<file path="config.mk">
export PLATFORM = ihp-sg13g2
export DESIGN_NAME = seq_stream_ctrl
export DESIGN_NICKNAME = d
export VERILOG_FILES = /design/src/rtl/seq_stream_ctrl.sv
export SDC_FILE = /design/constraint.sdc
export NUM_CORES = 1
export LEC_CHECK = 0
export BUFFER_PORTS_ARGS = -buffer_cell sg13g2_buf_2
export CAP_MARGIN = 20
export CELL_PAD_IN_SITES_DETAIL_PLACEMENT = 1
export CELL_PAD_IN_SITES_GLOBAL_PLACEMENT = 1
export CORE_MARGIN = 20
export CORE_UTILIZATION = 45
export CTS_CLUSTER_DIAMETER = 60
export DETAILED_ROUTE_END_ITERATION = 8
export PLACE_DENSITY_LB_ADDON = 0.1
export RECOVER_POWER = 100
export SYNTH_ARGS = -nofsm -noshare
export SYNTH_HDL_FRONTEND = slang
export SYNTH_SLANG_ARGS = --single-unit
</file>
<file path="constraint.sdc">
create_clock -name clk -period 1.25 [get_ports clk]
set_input_delay 0.125 -clock clk [delete_from_list [all_inputs] [get_ports clk]]
set_output_delay 0.125 -clock clk [all_outputs]
set_load 0.03 [all_outputs]
</file>
<file path="src/rtl/seq_stream_ctrl.sv">
// Word-to-serial sequencer for the mealy_overlap_10110 detector.
// Shifts each accepted word MSB-first and reports hit count and first-hit index.
module seq_stream_ctrl #(
    parameter  int WORD_W = 8,
    parameter  int CNT_W  = 4,
    localparam int POS_W  = $clog2(WORD_W) + 1
) (
    input  logic              clk,
    input  logic              rst,
    input  logic              in_valid,
    input  logic [WORD_W-1:0] in_data,
    output logic              in_ready,
    output logic              det_rst,
    output logic              det_data_in,
    input  logic              det_data_out,
    output logic              out_valid,
    output logic [CNT_W-1:0]  out_count,
    output logic [POS_W-1:0]  out_first,
    input  logic              out_ready
);

    typedef enum logic [1:0] {
        IDLE,
        SHIFT,
        DONE
    } state_t;

    localparam logic [CNT_W-1:0] CNT_MAX = '1;
    localparam logic [POS_W-1:0] NO_HIT  = POS_W'(WORD_W);
    localparam logic [POS_W-1:0] LAST    = POS_W'(WORD_W - 1);

    state_t              state_q;
    logic [WORD_W-1:0]   sr_q;
    logic [POS_W-1:0]    idx_q;
    logic [CNT_W-1:0]    cnt_q;
    logic [CNT_W-1:0]    cnt_d;
    logic [POS_W-1:0]    first_q;
    logic [POS_W-1:0]    first_d;
    logic                in_ready_q;
    logic                det_rst_q;
    logic                out_valid_q;
    logic [CNT_W-1:0]    out_count_q;
    logic [POS_W-1:0]    out_first_q;

    // Detector output is Mealy: fold the current bit's hit in before the edge.
    always_comb begin
        cnt_d   = cnt_q;
        first_d = first_q;
        if (det_data_out) begin
            if (cnt_q != CNT_MAX) begin
                cnt_d = cnt_q + 1'b1;
            end
            if (first_q == NO_HIT) begin
                first_d = idx_q;
            end
        end
    end

    always_ff @(posedge clk) begin
        if (rst) begin
            state_q     <= IDLE;
            sr_q        <= '0;
            idx_q       <= '0;
            cnt_q       <= '0;
            first_q     <= NO_HIT;
            in_ready_q  <= 1'b1;
            det_rst_q   <= 1'b1;
            out_valid_q <= 1'b0;
            out_count_q <= '0;
            out_first_q <= NO_HIT;
        end else begin
            unique case (state_q)
                IDLE: begin
                    if (in_valid && in_ready_q) begin
                        sr_q       <= in_data;
                        idx_q      <= '0;
                        cnt_q      <= '0;
                        first_q    <= NO_HIT;
                        in_ready_q <= 1'b0;
                        det_rst_q  <= 1'b0;
                        state_q    <= SHIFT;
                    end
                end
                SHIFT: begin
                    cnt_q   <= cnt_d;
                    first_q <= first_d;
                    sr_q    <= sr_q << 1;
                    idx_q   <= idx_q + 1'b1;
                    if (idx_q == LAST) begin
                        state_q     <= DONE;
                        det_rst_q   <= 1'b1;
                        out_valid_q <= 1'b1;
                        out_count_q <= cnt_d;
                        out_first_q <= first_d;
                    end
                end
                DONE: begin
                    if (out_ready) begin
                        out_valid_q <= 1'b0;
                        in_ready_q  <= 1'b1;
                        state_q     <= IDLE;
                    end
                end
                default: state_q <= IDLE;
            endcase
        end
    end

    // After WORD_W shifts the register is all zero, so its MSB is 0 outside SHIFT.
    assign det_data_in = sr_q[WORD_W-1];
    assign in_ready    = in_ready_q;
    assign det_rst     = det_rst_q;
    assign out_valid   = out_valid_q;
    assign out_count   = out_count_q;
    assign out_first   = out_first_q;

endmodule

</file>
==> results of run 1 <==
registers in the layout, indices dropped and copies added, names as in the netlist:
name       count
out_first      4
idx_q          4
in_ready       1
state_q        2
sr_q           8
out_valid      1
cnt_q          4
first_q        4
out_count      4
det_rst        1
where the power goes:
part / total, mW / switching (mW) / internal (mW)
combinational: 0.182 / 0.115 / 0.0669
clock: 0.561 / 0.280 / 0.280
sequential: 1.49 / 0.0194 / 1.47
critical path, cell delays in order, from the launching register on:
cell      delay (ns)
dfrbpq_1        0.26
nand2b_2        0.13
nor4_2          0.24
buf_1           0.19
nor2_1          0.06
o21ai_1         0.09
final timing paths:
check | cells after the start | startpoint | endpoint | slack (ns)
worst max-delay path | 5 | state_q[0] | det_rst | 0.15
worst min-delay path | 2 | rst | sr_q[0] | 0.09
worst max register to register | 5 | state_q[0] | det_rst | 0.15
worst min register to register | 2 | out_count[1] | out_count[1] | 0.30
area by class of cell:
cell class,instances,area (sq um)
Inverter,4,21.8
Sequential cell,33,1620
Fill cell,448,2550
Timing Repair Buffer,39,305
Multi-Input combinational cell,135,1270
Clock buffer,9,131
Tie cell,33,240
Clock inverter,7,38.1
logic make-up (layout without fill, tap and decap cells):
group,Yosys count,count (layout)
mux,8,8
flops,33,33
buf+inv,15,59
other cells,1,33
compound gates,42,42
simple gates,85,85
per-stage QoR:
step / area [sq um] / instances
3_5_place_dp: 3490 / 244
5_1_grt: 3620 / 260
6_report: 3620 / 260
3_3_place_gp: 3490 / 244
4_1_cts: 3660 / 260
2_1_floorplan: 3250 / 216
per-layer routing:
metal   part of all wire, %  up-vias  wire, microns  GRT usage [%]
Metal5                    0        -              0              0
Metal1                    -      777              -              -
Metal2                   63      625           3750           17.4
Metal3                   37        8           2200           8.29
Metal4                 0.80        0             48              0
cells in the final DEF, fill, tap and decap left out, types with 2 or more instances in the layout:
master,n
nor2_1,33
dfrbpq_1,33
tiehi,33
buf_1,27
a21oi_1,23
nor3_1,15
o21ai_1,15
nand2_1,13
buf_2,12
inv_1,11
buf_4,9
mux2_1,8
nand3_1,6
and2_1,4
a22oi_1,4
nand3b_1,3
nand2b_1,3
or2_1,2
==> impl_metrics.ini, run 1 <==
[synth]
synth_xor_area_share_pct = 0
synth_cell_types = 25
synth_cells = 184
synth_area_sq_mm = 0.00302
synth_compound_gate_area_share_pct = 12.8
synth_comb_area_leader = simple AND/OR/NAND/NOR gates
ys.flop_type = dfrbpq_1
yosys.area_share.simple_pct = 24.3
syn_avg_cell_area_sq_um = 16.4
ys_warn_count = 1
yosysTopAreaCell = dfrbpq_1
ys_seq_area_share_pct = 53.5
yosysTopAreaCellShare_pct = 53.5
ys_top_cells_by_area = dfrbpq_1, nor2_1, a21oi_1, mux2_1, nor3_1
ys_ff_latch = 33
synth.area.mux_share_pct = 4.81
yosys-top-cells-count = dfrbpq_1, nor2_1, a21oi_1

[floorplan]
ioPinCount = 25
rows = 20
chipWidth_microns = 122
start_util_pct = 49.0
core_sq_mm = 0.00617
tap_cells = 0
fp.dieH_microns = 122
die-area_sq_mm = 0.0149

[global_routing]
grt_max_degree = 9
overflow = 0
grt_usage_pct = 6.13
grt_pass1_vias = 1509
antenna_found_initial = 0
grt_pass1_wl_microns = 9720

[clocking]
cts-root-buf = buf_4
tritoncts = done
cts_buffers = 9
postCtsSetupBuffers = 0
path_clk_slew_ns = 0.04
cts_resized = 0
htreeDepth = 3
ctsHoldBuffers = 0
ctsLongestPathBuffers = 2
cts.sinks = 33
clk_latency_ns = 0.23

[power]
p_per_area_mw_per_mm2 = 616
irDropWorstVdd_uv = 4670
p_total_mw = 2.23
leakagePower_nw = 143

[sta]
hold-worst-slack_ns = 0.0899
timing.final.ws_setup_ns = 0.146
setup_viol = 0
tightest_slew_ns = 0.238
fin_setup_tns_ns = 0
rsz0062_at_grt = false
fin_crit_ns = 1.10
slew_headroom_pct = 90.5
drv_slew = 0
drv_fanout = 0
hold_viol = 0
fmax_mhz = 906
final.period_utilization_pct = 88.3
skew_ns = 0.00683

[final_layout]
diodes = 0
fin_util_pct = 58.6
area_delta_synth_final_pct = 19.8
final_nets = 268
final_layout_size_suffix_gt1_share_pct = 9.23

[placement]
placement.io_buffers = 24
place_ws_ns = 0.189
routabilityCongestion = 0.476
post-dp-hpwl_microns = 4610

[setup_path]
crit_fanout = 7
worst_setup_path_end_kind = flop
worstPathArrival_ns = 1.20
required_ns = 1.34
crit_type = reg -> reg
startpoint_type = flop

[outcome]
outcome = completed

[routing]
antenna_left = 0
wl_per_cell_microns = 23.1
viasPerCell = 5.42
firstDrtPassIters = 4
routed_wl_microns = 6000
drt-initial-drc-count = 51
vias = 1410
drc_errors = 0

[hold_path]
worstHoldPathType = in -> reg

[flow_run]
drv_cap = 0
Note: power is estimated with default switching activity, not from simulation.
==> run 2, diff against run 1 <==
--- a/config.mk
+++ b/config.mk
@@ -10,7 +10,7 @@
 export CELL_PAD_IN_SITES_DETAIL_PLACEMENT = 1
 export CELL_PAD_IN_SITES_GLOBAL_PLACEMENT = 1
 export CORE_MARGIN = 20
-export CORE_UTILIZATION = 45
+export CORE_UTILIZATION = 41
 export CTS_CLUSTER_DIAMETER = 60
 export DETAILED_ROUTE_END_ITERATION = 8
 export PLACE_DENSITY_LB_ADDON = 0.1
==> constraint.sdc (replaced) <==
create_clock -name clk -period 0.9 [get_ports clk]
set_input_delay 0.09 -clock clk [delete_from_list [all_inputs] [get_ports clk]]
set_output_delay 0.09 -clock clk [all_outputs]
set_load 0.03 [all_outputs]
==> run 2 against run 1 <==
  * The flow now finishes with violations (negative setup slack)
  * Fmax grew 20%
  * Register-to-register slack got worse by 0.17 ns
  * Via count is 9.1% higher
  * Routed wire length grew 14%
  * Hold slack got worse by 0.037 ns
  * Critical path depth unchanged
  * Largest power group unchanged
==> impl_metrics.ini, run 2 (synthesized netlist as in run 1, its figures left out) <==
[sta]
hold-worst-slack_ns = 0.0526
fmax_mhz = 1090
hold_viol = 0
skew_ns = 0.00713
tightest_slew_ns = 0.200
rsz0062_at_grt = true
setup_viol = 8
fin_crit_ns = 0.921
timing.final.ws_setup_ns = -0.0209
drv_slew = 0
slew_headroom_pct = 92.0
drv_fanout = 0
final.period_utilization_pct = 102

[setup_path]
cpPeakStageDelay_ns = 0.23
path_delay_family = simple AND/OR/NAND/NOR gates
crit_type = reg -> reg
startpoint_type = flop
worstPathArrival_ns = 1.03
crit_chain = nand2b_2 > or4_1 > buf_2 > o21ai_1 > and2_1
worst_setup_path_end_kind = flop
critical_path_buf_inv_count = 1
required_ns = 1.01
slowest_stage = or4_1
critPathLaunch = state_q[1]
r2r_start = state_q[1]
crit_fanout = 4

[routing]
route.metal4.wl_microns = 70
vias = 1538
drc_errors = 0
antenna_left = 0
drt-initial-drc-count = 63
viasPerCell = 5.49
wl_per_cell_microns = 24.3
metal3_length_microns = 2630
wl_metal2_microns = 4110
firstDrtPassIters = 4
routed_wl_microns = 6810

[power]
leakagePower_nw = 184
p_total_mw = 3.17
p_per_area_mw_per_mm2 = 802
irDropWorstVdd_uv = 11300

[final_layout]
diodes = 0
final_layout_size_suffix_gt1_share_pct = 22.1
final_cells = 280
fin_util_pct = 55.5
area_delta_synth_final_pct = 30.6
final_nets = 288
largest_reg_flops = 8
top_register = sr_q
final_cell_mix = tiehi, nor2_1, buf_1
final_common_cell = tiehi

[clocking]
cts.sinks = 33
tritoncts = done
clk_latency_ns = 0.23
ctsHoldBuffers = 0
cts_buffers = 9
path_clk_slew_ns = 0.04
ctsLongestPathBuffers = 2
cts-root-buf = buf_4
htreeDepth = 3

[placement]
placement.io_buffers = 24
post-dp-hpwl_microns = 5130
place_inst = 256
routabilityCongestion = 0.474

[floorplan]
fp.dieH_microns = 126
ioPinCount = 25
chipWidth_microns = 126
tap_cells = 0
rows = 22
core_sq_mm = 0.00711
start_util_pct = 42.5
die-area_sq_mm = 0.0158

[hold_path]
hold_start = rst
worstHoldPathType = in -> reg

[global_routing]
grt_usage_pct = 6.18
overflow = 0
grt_max_degree = 9
antenna_found_initial = 0
grt_pass1_vias = 1601
grt_pass1_wl_microns = 10500

[flow_run]
drv_cap = 0

[outcome]
violations = negative setup slack
outcome = finished, violations left
-- run 2: cell types whose count changed in the layout (fill, tap and decap cells not counted), sizes merged --
cell,delta
buf,+20
-- run 2: worst paths after layout --
check / endpoint / slack, ns / cells after the start
worst max-delay path: state_q[1] / -0.02 / 5
worst min-delay path: sr_q[5] / 0.05 / 2
worst max register to register: state_q[1] / -0.02 / 5
worst min register to register: out_count[2] / 0.30 / 2
-- run 2: layout make-up --
type | count | area, sq um
Timing Repair Buffer | 59 | 562
Multi-Input combinational cell | 135 | 1320
Tie cell | 33 | 240
Inverter | 4 | 23.6
Clock inverter | 7 | 38.1
Sequential cell | 33 | 1630
Clock buffer | 9 | 131
Fill cell | 515 | 3160
-- run 2: worst register-to-register path, delay by kind of cell, from the launching register on --
kind                   cells  stage delay [ns]
DFF                        1             0.18
AOI/OAI and AO/OA          1             0.05
buffers and inverters      1             0.11
and+or+nand+nor            3             0.47
-- run 2: repair_timing --
item | 4_1_cts | 5_1_grt
setup endpoints to repair | 18 | 28
setup buffers | 5 | 3
resized for setup | 17 | 17
pin swaps | 6 | 13
-- run 2: layer usage --
metal | part of all wire (%) | vias to the layer above | GRT usage (%)
Metal5 | 0 | - | 0
Metal3 | 39 | 16 | 8.61
Metal4 | 1.0 | 0 | 0
Metal2 | 60 | 710 | 17.3
Metal1 | - | 812 | -
-- run 2: report_power, final --
group	switching [mW]	total [mW]	internal (mW)
combinational	0.178	0.313	0.135
clock	0.396	0.785	0.390
sequential	0.0265	2.07	2.04
-- run 2: per-stage QoR --
stage	setup TNS [ns]	worst slack [ns]	area, sq um
2_1_floorplan	0	0.0134	3270
3_3_place_gp	0	0.00719	3590
3_5_place_dp	-0.381	-0.0618	3590
4_1_cts	-0.162	-0.0339	3860
5_1_grt	-1.15	-0.0946	3950
6_report	-0.113	-0.0209	3950
==> run 3, diff against run 2 <==
==> constraint.sdc (replaced) <==
create_clock -name clk -period 0.9 [get_ports clk]
set_input_delay 0.045 -clock clk [delete_from_list [all_inputs] [get_ports clk]]
set_output_delay 0.045 -clock clk [all_outputs]
set_load 0.03 [all_outputs]
==> run 3 against run 2 <==
  * The flow still finishes with violations (negative setup slack)
  * Core utilization rose by 0.077 points
  * Flip-flop and latch count unchanged
  * Routed wire length fell by 4.7%
  * Register-to-register slack about the same
  * Sequential share of layout area down 0.057 points
  * Worst setup slack better by 0.0032 ns
  * Cell count increased by 1.1%
  * Clock power down 2%
==> impl_metrics.ini, run 3 (synthesized netlist as in run 1, its figures left out) <==
[setup_path]
slowest_stage = or4_1
crit_chain = nand2b_2 > or4_1 > buf_2 > o21ai_1 > and2_1
worst_setup_path_end_kind = flop
required_ns = 1.00
cpPeakStageDelay_ns = 0.23
r2r_start = state_q[1]
worstPathArrival_ns = 1.02
crit_fanout = 4
critPathLaunch = state_q[1]
crit_type = reg -> reg
startpoint_type = flop

[global_routing]
grt_pass1_vias = 1596
grt_max_degree = 9
overflow = 0
grt_pass1_wl_microns = 9910
antenna_found_initial = 0
grt_usage_pct = 5.67

[placement]
placement.io_buffers = 24
place_inst = 256
place_area_sq_mm = 0.00359
post-dp-hpwl_microns = 4790
routabilityCongestion = 0.474

[floorplan]
start_util_pct = 42.5
ioPinCount = 25
core_sq_mm = 0.00711
chipWidth_microns = 126
fp.dieH_microns = 126
rows = 22
die-area_sq_mm = 0.0158
tap_cells = 0

[routing]
antenna_left = 0
wl_per_cell_microns = 23.0
vias = 1541
firstDrtPassIters = 4
routed_wl_microns = 6500
drt-initial-drc-count = 65
viasPerCell = 5.45
drc_errors = 0

[clocking]
cts-root-buf = buf_4
ctsLongestPathBuffers = 2
path_clk_slew_ns = 0.04
cts_buffers = 9
tritoncts = done
clk_latency_ns = 0.22
cts.sinks = 33
htreeDepth = 3

[hold_path]
hold_start = in_data[0]
worstHoldPathType = in -> reg

[flow_run]
drv_cap = 0

[sta]
drv_slew = 0
skew_ns = 0.00422
slew_headroom_pct = 92.5
setup_viol = 3
fmax_mhz = 1090
rsz0062_at_grt = true
hold_viol = 0
tightest_slew_ns = 0.187
fin_crit_ns = 0.918
final.period_utilization_pct = 102
timing.final.ws_setup_ns = -0.0177
fin_setup_tns_ns = -0.0297
drv_fanout = 0

[power]
irDropWorstVdd_uv = 11200
p_per_area_mw_per_mm2 = 795
leakagePower_nw = 185

[final_layout]
area_delta_synth_final_pct = 30.8
top_register = sr_q
final_layout_size_suffix_gt1_share_pct = 20.5
diodes = 0
final_nets = 291
final_cell_mix = nor2_1, tiehi, buf_1
largest_reg_flops = 8
final_cells = 283
final_area_sq_mm = 0.00395
fin_util_pct = 55.6

[outcome]
outcome = finished, violations left
violations = negative setup slack
run 3: repair_timing:
action                                  CTS  global route
setup buffers                             3             7
hold buffers                              1             0
endpoints found under the setup margin   20            24
pin swaps                                 2            16
endpoints found under the hold margin     3             0
resized for setup                         7            23
run 3: worst max-delay path, delay by kind of cell (launching register included):
kind	cells	cell delay, ns
simple gates	3	0.46
buf+inv	1	0.11
flops	1	0.19
compound gates	1	0.04
run 3: path summary, 6_finish.rpt:
check,endpoint,slack [ns],cells past startpoint
hold / removal,sr_q[0],0.02,3
setup / recovery,state_q[1],-0.02,5
hold reg to reg,out_count[2],0.31,2
setup reg to reg,state_q[1],-0.02,5
run 3: final cells by class:
class                      count  area, sq um
fill                         504         3150
sequential                    33         1630
multi-input combinational    135         1310
timing repair buffer          62          582
tie                           33          240
clock buffer                   9          131
clock inverter                 7         38.1
inverter                       4         23.6
run 3: layer usage:
| layer | up-vias | track usage, % | wire length (microns) |
|---|---|---|---|
| Metal1 | 816 | - | - |
| Metal2 | 698 | 15.9 | 3940 |
| Metal3 | 27 | 7.86 | 2420 |
| Metal4 | 0 | 0 | 139 |
| Metal5 | - | 0 | 0 |
run 3: report_power, final:
| group | total, mW | internal [mW] | switching [mW] |
|---|---|---|---|
| registers | 2.07 | 2.04 | 0.0260 |
| clock network | 0.766 | 0.390 | 0.377 |
| logic | 0.309 | 0.135 | 0.174 |
run 3: metrics by stage:
step	worst slack [ns]	hold slack (ns)	total power, mW
global route	-0.0888	0.0175	3.26
CTS	-0.0104	0.00986	3.15
finish	-0.0177	0.0219	3.14
global placement	-0.0126	0.228	2.35
floorplan	0.0134	0.163	2.25
detailed placement	-0.0307	0.227	2.37
